### config.mk
export PLATFORM = ihp-sg13g2
export DESIGN_NAME = miller_frame_sync
export DESIGN_NICKNAME = d
export VERILOG_FILES = /design/src/rtl/miller_frame_sync.sv
export SDC_FILE = /design/constraint.sdc
export NUM_CORES = 1
export LEC_CHECK = 0
export BUFFER_PORTS_ARGS = -buffer_cell sg13g2_buf_1
export CORE_MARGIN = 22
export CORE_UTILIZATION = 26
export DETAILED_ROUTE_END_ITERATION = 16
export SLEW_MARGIN = 25
export SYNTH_ARGS = -nofsm -noshare
export SYNTH_HDL_FRONTEND = slang
export SYNTH_SLANG_ARGS = --single-unit
### constraint.sdc
create_clock -name in_clk -period 2 [get_ports in_clk]
set_input_delay 0.2 -clock in_clk [delete_from_list [all_inputs] [get_ports in_clk]]
set_output_delay 0.2 -clock in_clk [all_outputs]
set_load 0.005 [all_outputs]
### src/rtl/miller_frame_sync.sv
// rtl/miller_frame_sync.sv - Modified Miller SoF/EoF framer and X/Y/Z symbol classifier for the 14443-A PCD->PICC path
module miller_frame_sync #(
    parameter int ETU_CLKS  = 32,
    parameter int CNT_W     = 6,
    parameter int TOL       = 3,
    parameter int PAUSE_MIN = 5,
    parameter int PAUSE_MAX = 12
) (
    input  logic       in_clk,
    input  logic       in_PoR,
    input  logic       in_rx_en,
    input  logic [1:0] in_rate,
    input  logic       in_pause,
    output logic       out_enable,
    output logic       out_sof,
    output logic       out_eof,
    output logic       out_sym_valid,
    output logic [1:0] out_symbol,
    output logic       out_bit,
    output logic       out_err
);

    typedef enum logic [1:0] {IDLE, SOF, FRAME} state_t;

    localparam logic [1:0]       SYM_Y    = 2'b00;
    localparam logic [1:0]       SYM_X    = 2'b01;
    localparam logic [1:0]       SYM_Z    = 2'b10;
    localparam logic [CNT_W-1:0] ONE      = CNT_W'(1);
    localparam logic [CNT_W-1:0] PW_LIMIT = CNT_W'(PAUSE_MAX + 1);
    localparam logic [CNT_W-1:0] PW_MIN   = CNT_W'(PAUSE_MIN);
    localparam logic [CNT_W:0]   TOL_W    = (CNT_W + 1)'(TOL);

    state_t           state, state_nxt;
    logic [CNT_W-1:0] cnt, cnt_nxt, etu, etu_nxt, pw;
    logic             p_d, enable, enable_nxt, seen, seen_nxt;
    logic [1:0]       kind, kind_nxt, prev, prev_nxt;

    logic             rise, fall, pw_bad, last, z_win, x_win;
    logic [CNT_W-1:0] half;
    logic [CNT_W:0]   cnt_w, half_w;

    logic             sof, eof, vld, dec_bit, err;
    logic [1:0]       sym;

    assign rise   = in_pause & ~p_d;
    assign fall   = ~in_pause & p_d;
    // Over-long pauses are flagged the cycle the width counter reaches the limit, not at the fall.
    assign pw_bad = (p_d && pw == PW_LIMIT) || (fall && pw < PW_MIN);
    assign half   = etu >> 1;
    assign last   = (cnt == etu - ONE);
    assign cnt_w  = {1'b0, cnt};
    assign half_w = {1'b0, half};
    assign z_win  = cnt_w <= TOL_W;
    assign x_win  = (cnt_w + TOL_W >= half_w) && (cnt_w <= half_w + TOL_W);

    always_ff @(posedge in_clk) begin
        if (in_PoR) begin
            state  <= IDLE;
            cnt    <= '0;
            etu    <= '0;
            pw     <= '0;
            p_d    <= 1'b0;
            enable <= 1'b0;
            seen   <= 1'b0;
            kind   <= SYM_Y;
            prev   <= SYM_Y;
        end else begin
            state  <= state_nxt;
            cnt    <= cnt_nxt;
            etu    <= etu_nxt;
            p_d    <= in_pause;
            enable <= enable_nxt;
            seen   <= seen_nxt;
            kind   <= kind_nxt;
            prev   <= prev_nxt;
            if (rise) begin
                pw <= ONE;
            end else if (in_pause && pw != '1) begin
                pw <= pw + ONE;
            end
        end
    end

    always_comb begin
        logic       cur_seen;
        logic [1:0] cur_kind;
        logic [1:0] cur_sym;
        logic       bad;
        state_nxt  = state;
        cnt_nxt    = cnt;
        etu_nxt    = etu;
        enable_nxt = enable;
        seen_nxt   = seen;
        kind_nxt   = kind;
        prev_nxt   = prev;
        sof        = 1'b0;
        eof        = 1'b0;
        vld        = 1'b0;
        sym        = SYM_Y;
        dec_bit    = 1'b0;
        err        = 1'b0;
        cur_seen   = seen;
        cur_kind   = kind;
        cur_sym    = SYM_Y;
        bad        = 1'b0;

        if (!in_rx_en) begin
            state_nxt  = IDLE;
            enable_nxt = 1'b0;
            cnt_nxt    = '0;
            seen_nxt   = 1'b0;
        end else begin
            case (state)
                IDLE: begin
                    etu_nxt = CNT_W'(ETU_CLKS >> in_rate);
                    if (rise) begin
                        cnt_nxt   = ONE;
                        seen_nxt  = 1'b0;
                        state_nxt = SOF;
                    end
                end
                SOF: begin
                    if (rise || pw_bad) begin
                        bad = 1'b1;
                    end else if (last) begin
                        sof        = 1'b1;
                        enable_nxt = 1'b1;
                        prev_nxt   = SYM_Z;
                        cnt_nxt    = '0;
                        seen_nxt   = 1'b0;
                        state_nxt  = FRAME;
                    end else begin
                        cnt_nxt = cnt + ONE;
                    end
                end
                FRAME: begin
                    cnt_nxt = last ? '0 : cnt + ONE;
                    // A legal pause edge re-anchors the ETU counter to the nominal slot position.
                    if (rise) begin
                        if (seen) begin
                            bad = 1'b1;
                        end else if (z_win) begin
                            cur_seen = 1'b1;
                            cur_kind = SYM_Z;
                            cnt_nxt  = ONE;
                        end else if (x_win) begin
                            cur_seen = 1'b1;
                            cur_kind = SYM_X;
                            cnt_nxt  = half + ONE;
                        end else begin
                            bad = 1'b1;
                        end
                    end
                    if (pw_bad) begin
                        bad = 1'b1;
                    end
                    if (!bad && last) begin
                        cur_sym  = cur_seen ? cur_kind : SYM_Y;
                        seen_nxt = 1'b0;
                        if (cur_sym == SYM_Z && prev == SYM_X) begin
                            bad = 1'b1;
                        end else if (cur_sym == SYM_Y && prev != SYM_X) begin
                            eof        = 1'b1;
                            enable_nxt = 1'b0;
                            cnt_nxt    = '0;
                            state_nxt  = IDLE;
                        end else begin
                            vld      = 1'b1;
                            sym      = cur_sym;
                            dec_bit  = (cur_sym == SYM_X);
                            prev_nxt = cur_sym;
                        end
                    end else if (!bad) begin
                        seen_nxt = cur_seen;
                        kind_nxt = cur_kind;
                    end
                end
                default: state_nxt = IDLE;
            endcase
            if (bad) begin
                err        = 1'b1;
                enable_nxt = 1'b0;
                cnt_nxt    = '0;
                seen_nxt   = 1'b0;
                state_nxt  = IDLE;
            end
        end
    end

    assign out_enable    = enable;
    assign out_sof       = sof & ~in_PoR;
    assign out_eof       = eof & ~in_PoR;
    assign out_sym_valid = vld & ~in_PoR;
    assign out_symbol    = in_PoR ? 2'b00 : sym;
    assign out_bit       = dec_bit & ~in_PoR;
    assign out_err       = err & ~in_PoR;

endmodule

==> results of run 1 <==
repair_timing:
item                       CTS  global route
pin swaps                    2            11
setup buffers                3            18
setup endpoints to repair    6             9
gates resized for setup      4            27
cell type report:
type / instances / area share
multi-input cells: 233 / 0.523
tie cells: 25 / 0.0414
flip-flops and latches: 25 / 0.283
clock inverters: 3 / 0.00372
clock buffers: 5 / 0.0165
inverters: 13 / 0.0161
repair buffers: 62 / 0.116
synthesized netlist by cell type:
cell	number	area share
nand3b_1	3	0.010
nor2b_1	14	0.034
tiehi	1	0.0019
or2_1	5	0.012
nor3_1	17	0.041
and2_1	16	0.039
or2_2	1	0.0029
a221oi_1	13	0.051
buf_2	2	0.0049
or4_1	1	0.0039
nand4_1	8	0.023
nor4_1	3	0.0088
nand2b_1	16	0.039
buf_4	3	0.012
buf_8	3	0.019
dfrbpq_1	25	0.33
inv_1	13	0.019
nand2_1	17	0.033
nor2_1	34	0.066
mux2_1	2	0.0097
a21o_1	10	0.034
buf_1	7	0.014
xor2_1	3	0.012
nand3_1	12	0.029
nor4_2	1	0.0058
a22oi_1	5	0.015
a21oi_2	1	0.0039
xnor2_1	1	0.0039
or3_1	3	0.010
o21ai_1	14	0.034
a21oi_1	33	0.080
routing by layer:
| layer | vias to the layer above | GRT usage |
|---|---|---|
| Metal5 | - | 0 |
| Metal4 | 0 | 0 |
| Metal3 | 71 | 0.0613 |
| Metal2 | 1012 | 0.0965 |
| Metal1 | 1167 | - |
worst min-delay path by stage:
stage                            end  cells past startpoint
final                        prev[1]                      2
after global placement      state[0]                      1
after floorplan           out_enable                      2
after global routing         prev[1]                      2
after detailed placement    state[0]                      1
after CTS                    prev[1]                      2
state kept, by name, indices dropped and copies added, names as in the netlist:
signal / flops
out_enable: 1
etu: 4
p_d: 1
state: 2
kind: 2
prev: 2
cnt: 6
pw: 6
seen: 1
power by group:
part           switching, µW  internal, µW
clock                    112          97.0
combinational           70.4          48.0
sequential              7.75           686
critical path, delay by kind of cell (launching register included):
kind,cells,cell delay [ps]
AOI/OAI and AO/OA,4,510
DFF,1,220
and+or+nand+nor,5,640
buffers and inverters,2,210
metrics by stage:
step                 util  hold slack, ps  instance area, µm²  worst slack [ps]
CTS                 0.296             208                4140             0.613
finish              0.313             219                4390              30.2
floorplan               -             289                3900               352
global placement    0.287             274                4020               135
detailed placement  0.287             275                4020               144
global route        0.313             206                4390             -56.5
cells by family (layout without fill, tap and decap cells):
family	Yosys count	count (layout)	synth area share
compound gates	76	76	0.217
xor+xnor	4	4	0.0156
buf+inv	28	83	0.0681
flops	25	25	0.328
mux	2	2	0.00973
other cells	1	25	0.00195
simple gates	151	151	0.359
==> impl_metrics.ini, run 1 <==
[status]
outcome = finished clean

[floorplanning]
fp.dieH_um = 164
core-area_um2 = 14000
dieArea_um2 = 26800
taps = 0
dieWidth_um = 164
rows = 31
start_util = 0.266
ios = 14

[route]
avgRoutedWirePerCell_um = 21.0
wl_metal2_um = 4120
viasPerCell = 6.15
routed-wl-metal3_um = 3240
first_pass_iters = 4
maxUsedRoutingLayer = Metal4
drtIter0Drc = 132
vias = 2250
drc = 0
wl_metal4_um = 332
ant_nets = 0
drt_wl_total_um = 7700

[setup_path]
r2r-start = etu[4]
path_cells = nand2b_2 -> a221oi_1 -> a221oi_1 -> a21o_1 -> or4_1 -> a21oi_2 -> nand4_1 -> buf_2 -> nor2_2 -> and2_1 -> buf_2
cp_max_fo = 6
start_kind = register
end_kind = output port
crit_slowest_cell = or4_1
rrSetupSlack_ps = 110
arrival_ps = 1770
reg2reg_depth = 14
worst_r2r_endpoint = state[1]
endpoint = out_bit
slowest_delay_ps = 230
critPathRequiredTime_ps = 1800
startpoint = etu[4]
path_class = register to output port

[power_and_ir_drop]
leakage_uw = 0.608
p_per_area_nw_per_um2 = 233
ir_drop_mv = 1.90
power_uw = 1020

[finish]
seq_area_um2 = 1240
multiInputGateArea_um2 = 2300
num_antenna_cells = 0
final_layout_size_suffix_gt1_frac = 0.109
layout.nets = 371
instances_no_fill = 366
layout_commonest_cell = buf_1
fill_cells = 982
area_delta_synth_final_pct = 17.6
final_cell_mix = 49 x buf_1, 33 x nor2_1, 29 x a21oi_1

[timing]
relSlewSlack = 0.866
fin_crit_ps = 1970
tightest_slew_ps = 336
rsz0062_at_grt = yes
hold_viol_final = 0
finalSetupViolCount = 0
tns_ps = 0
fin_skew_ps = 2.85
slew_viol_final = 0
clock.fmax_ghz = 0.508
finalCritPeriodShare = 0.985
drv_fanout = 0

[yosys]
synth_area_um2 = 3730
avgSynthCellArea_um2 = 13.0
synth_warnings = 1
synth-seq-cells = 25
syn-instance-count = 287
ys_seq_area_frac = 0.328
yosys.cell_types.count = 31

[clocking]
hold_buffers = 0
cts_htree_levels = 2
cts-root-buf = buf_4
cts-buffers-inserted = 5
numClockSinks = 25
clock_latency_ps = 190
cts_tree = built
cts_max_path_buffers = 2
clk_pin_slew_ps = 50

[min_path]
min_path_type = primary input to register
holdCritStartpoint = in_PoR

[global_routing]
grt_pass1_wl_um = 12100
track_usage = 0.0384
first_global_vias = 2162
overflow = 0
antenna_found_initial = 0
grt_max_degree = 9

[placement]
port_buffers = 13
placed_cells = 337
place_congestion = 0.509
post-dp-hpwl_um = 5740

[flow_run]
cap_violations = 0
Note: power is estimated with default switching activity, not from simulation.
==> inputs of run 2 (changes only) <==
Clock period 2 ns to 2.05 ns, I/O delays scaled along.
==> impl_metrics.ini, run 2 (same netlist as run 1, synthesis figures left out) <==
[floorplanning]
dieWidth_um = 164
ios = 14
core-area_um2 = 14000
rows = 31
fp.dieH_um = 164
taps = 0
start_util = 0.266
dieArea_um2 = 26800

[timing]
drv_fanout = 0
whs_ps = 189
fin_crit_ps = 1990
final.setup.worst_slack_ps = 57.9
finalCritPeriodShare = 0.972
fin_skew_ps = 6.97
tightest_slew_ps = 318
clock.fmax_ghz = 0.502
finalSetupViolCount = 0
rsz0062_at_grt = yes
hold_viol_final = 0
relSlewSlack = 0.873
slew_viol_final = 0

[setup_path]
end_kind = output port
reg2reg_depth = 12
worst_r2r_endpoint = prev[1]
critPathRequiredTime_ps = 1850
cp.buffers_inverters = 3
arrival_ps = 1790
r2r-start = etu[3]
cp_max_fo = 6
rrSetupSlack_ps = 200
crit_path_frequent_cell = buf_1
path_cells = buf_1 -> or2_1 -> a21oi_1 -> nor4_1 -> a21o_1 -> or4_1 -> a21oi_2 -> nand4_1 -> buf_2 -> nor2_1 -> and2_1 -> buf_1
slowest_delay_ps = 240
start_kind = register
crit_family = simple AND/OR/NAND/NOR gates
crit_slowest_cell = or4_1
path_class = register to output port

[min_path]
holdCritStartpoint = in_pause
min_path_type = primary input to register
min_to = p_d
hold_depth = 2

[flow_run]
cap_violations = 0

[finish]
area_delta_synth_final_pct = 14.9
layout.nets = 365
final_layout_size_suffix_gt1_frac = 0.0861
final_area_um2 = 4290
top_regs = cnt (6), pw (6), etu (4)
final_cell_mix = 44 x buf_1, 34 x nor2_1, 33 x a21oi_1
fill_cells = 988
num_antenna_cells = 0
layout_commonest_cell = buf_1

[placement]
placed_cell_area_um2 = 4000
place_congestion = 0.487
place_ws_ps = 147
post-dp-hpwl_um = 5920
port_buffers = 13

[clocking]
cts-buffers-inserted = 5
cts_htree_levels = 2
cts-root-buf = buf_4
clk_pin_slew_ps = 50
clock_latency_ps = 200
hold_buffers = 0
cts_tree = built
cts_max_path_buffers = 2
numClockSinks = 25

[route]
avgRoutedWirePerCell_um = 21.5
first_pass_iters = 4
viasPerCell = 6.27
vias = 2256
drt_wl_total_um = 7740
drc = 0
ant_nets = 0
drtIter0Drc = 131

[power_and_ir_drop]
ir_drop_mv = 3.66
leakage_uw = 0.613
p_per_area_nw_per_um2 = 234

[global_routing]
track_usage = 0.0384
overflow = 0
grt_max_degree = 9
first_global_vias = 2069
grt_pass1_wl_um = 12100
antenna_found_initial = 0

[status]
outcome = finished clean
[run 2: changes by cell type in the layout (fill, tap and decap cells not counted), sizes merged]
cell / change
buf: -6
[run 2: worst reg2reg max path, delay by kind of cell (launching register included)]
kind	cells	stage delay, ps
flip-flops	1	220
AO/OA/AOI/OAI	4	500
AND/OR/NAND/NOR	5	650
buffers and inverters	3	350
[run 2: report_power, final]
part / switching, µW / internal, µW / total, µW
clock network: 118 / 94.9 / 213
registers: 6.55 / 669 / 675
logic: 68.3 / 43.6 / 112
[run 2: worst max-delay path by stage]
stage                 from      end  slack (ps)  cells after the start
floorplan           etu[4]  out_bit         400                     10
global placement    etu[5]  out_err         180                     10
detailed placement  cnt[2]  out_bit         150                     11
CTS                 etu[4]  out_bit          -2                     10
global route        etu[4]  out_bit         -40                     10
finish              etu[3]  out_bit          60                     12
[run 2: through the flow]
step | cells | util | power [µW] | setup TNS [ps]
5_1_grt | 360 | 0.306 | 1030 | -44.1
4_1_cts | 345 | 0.295 | 999 | -2.38
2_1_floorplan | 311 | - | 763 | 0
3_3_place_gp | 333 | 0.285 | 784 | 0
3_5_place_dp | 333 | 0.285 | 786 | 0
6_report | 360 | 0.306 | 1000 | 0
[run 2: layout make-up]
| type | count | area (µm²) | area share |
|---|---|---|---|
| Clock buffer | 5 | 72.6 | 0.0169 |
| Clock inverter | 3 | 16.3 | 0.00381 |
| Inverter | 13 | 70.8 | 0.0165 |
| Multi-Input combinational cell | 233 | 2260 | 0.527 |
| Sequential cell | 25 | 1240 | 0.289 |
| Tie cell | 25 | 181 | 0.0423 |
| Timing Repair Buffer | 56 | 448 | 0.105 |
[run 2: what timing repair did]
| action | in CTS | in global routing |
|---|---|---|
| setup buffers | 4 | 15 |
| gates resized for setup | 4 | 17 |
| pin swaps | 3 | 6 |
| endpoints found under the setup margin | 5 | 10 |
| gates cloned | 0 | 0 |
[run 2: metal layers]
metal | up-vias | routed length, µm | share of wire | global-route usage
Metal1 | 1150 | - | - | -
Metal2 | 1026 | 3950 | 0.51 | 0.0972
Metal3 | 75 | 3360 | 0.43 | 0.0607
Metal4 | 5 | 412 | 0.053 | 0
Metal5 | - | 20 | 0.0026 | 0
==> inputs of run 3 (changes only) <==
Settings changed: CAP_MARGIN set to 0, CORE_MARGIN 22 to 20.
==> impl_metrics.ini, run 3 (same netlist as run 1, synthesis figures left out) <==
[global_routing]
overflow = 0
grt_max_degree = 9
first_global_vias = 2176
antenna_found_initial = 0
track_usage = 0.0400
grt_pass1_wl_um = 12400

[route]
drtIter0Drc = 109
drt_wl_total_um = 7900
drc = 0
wl_metal4_um = 344
viasPerCell = 6.11
ant_nets = 0
routed-wl-metal3_um = 3340
first_pass_iters = 4
wl_metal2_um = 4220
avgRoutedWirePerCell_um = 21.0
vias = 2299

[placement]
placed_cell_area_um2 = 4010
port_buffers = 13
post-dp-hpwl_um = 5830
place_congestion = 0.500

[timing]
finalCritPeriodShare = 0.977
drv_fanout = 0
whs_ps = 219
relSlewSlack = 0.873
rsz0062_at_grt = yes
finalSetupViolCount = 0
slew_viol_final = 0
tightest_slew_ps = 318
fin_skew_ps = 7.08
fin_crit_ps = 2000
clock.fmax_ghz = 0.499
hold_viol_final = 0

[finish]
final_layout_size_suffix_gt1_frac = 0.125
final_cell_mix = 54 x buf_1, 34 x nor2_1, 29 x a21oi_1
num_antenna_cells = 0
finalCoreUtilization = 0.331
top_regs = cnt (6), pw (6), etu (4)
area_delta_synth_final_pct = 20.3
final_area_um2 = 4490
layout_commonest_cell = buf_1
layout.nets = 381

[setup_path]
critPathRequiredTime_ps = 1850
end_kind = output port
arrival_ps = 1800
cp_max_fo = 6
path_class = register to output port
start_kind = register
rrSetupSlack_ps = 100

[floorplanning]
ios = 14
dieArea_um2 = 25500
taps = 0
core-area_um2 = 13600
start_util = 0.275
rows = 30
fp.dieH_um = 160
dieWidth_um = 160

[clocking]
cts_htree_levels = 2
clock_latency_ps = 200
cts_max_path_buffers = 2
cts_tree = built
cts-buffers-inserted = 5
clk_pin_slew_ps = 50
cts-root-buf = buf_4
numClockSinks = 25

[power_and_ir_drop]
leakage_uw = 0.577
power_uw = 1000
p_per_area_nw_per_um2 = 224
ir_drop_mv = 3.21

[status]
outcome = finished clean

[min_path]
min_path_type = primary input to register

[flow_run]
cap_violations = 0
## run 3: layer usage
metal / share of wire / up-vias / track usage
Metal1: - / 1183 / -
Metal5: 0 / - / 0
Metal3: 0.42 / 62 / 0.0635
Metal2: 0.53 / 1054 / 0.0970
Metal4: 0.044 / 0 / 0.00370
## run 3: final cells by class
type | instances | area (µm²)
Tie cell | 25 | 181
Clock buffer | 5 | 72.6
Timing Repair Buffer | 72 | 604
Clock inverter | 3 | 16.3
Sequential cell | 25 | 1240
Fill cell | 927 | 9070
Multi-Input combinational cell | 233 | 2300
Inverter | 13 | 70.8
## run 3: power by group
group	total, µW	switching, µW	internal (µW)
clock	206	110	94.7
combinational	122	71.1	50.7
sequential	677	7.33	670
## run 3: stage by stage
| stage | setup TNS, ps | setup WS [ps] | std cells |
|---|---|---|---|
| floorplan | 0 | 397 | 311 |
| global placement | 0 | 125 | 336 |
| CTS | 0 | 5.73 | 349 |
| finish | 0 | 46.6 | 376 |
| global route | -111 | -47.4 | 376 |
| detailed placement | 0 | 91.4 | 336 |
## run 3: worst paths after layout
path | to | cells after the start | start
max | out_eof | 12 | etu[4]
max reg2reg | prev[1] | 14 | etu[3]
min reg2reg | state[0] | 1 | state[1]
min | prev[1] | 2 | in_PoR
## run 3: worst max-delay path: stages, from the launching register on
cell      delay (ps)
dfrbpq_2         200
buf_2            120
nor2b_1          150
o21ai_1           80
a221oi_1         220
buf_1            110
and2_1            90
nor4_2            50
buf_1             90
a221oi_1         170
buf_2            150
nor2b_1          100
buf_2             80
## run 3: repair_timing
| action | CTS | global route |
|---|---|---|
| setup buffers | 5 | 27 |
| setup endpoints to repair | 5 | 7 |
| hold buffers | 0 | 0 |
| gates resized for setup | 5 | 39 |
| pin swaps | 1 | 16 |
| hold endpoints to repair | 0 | 0 |
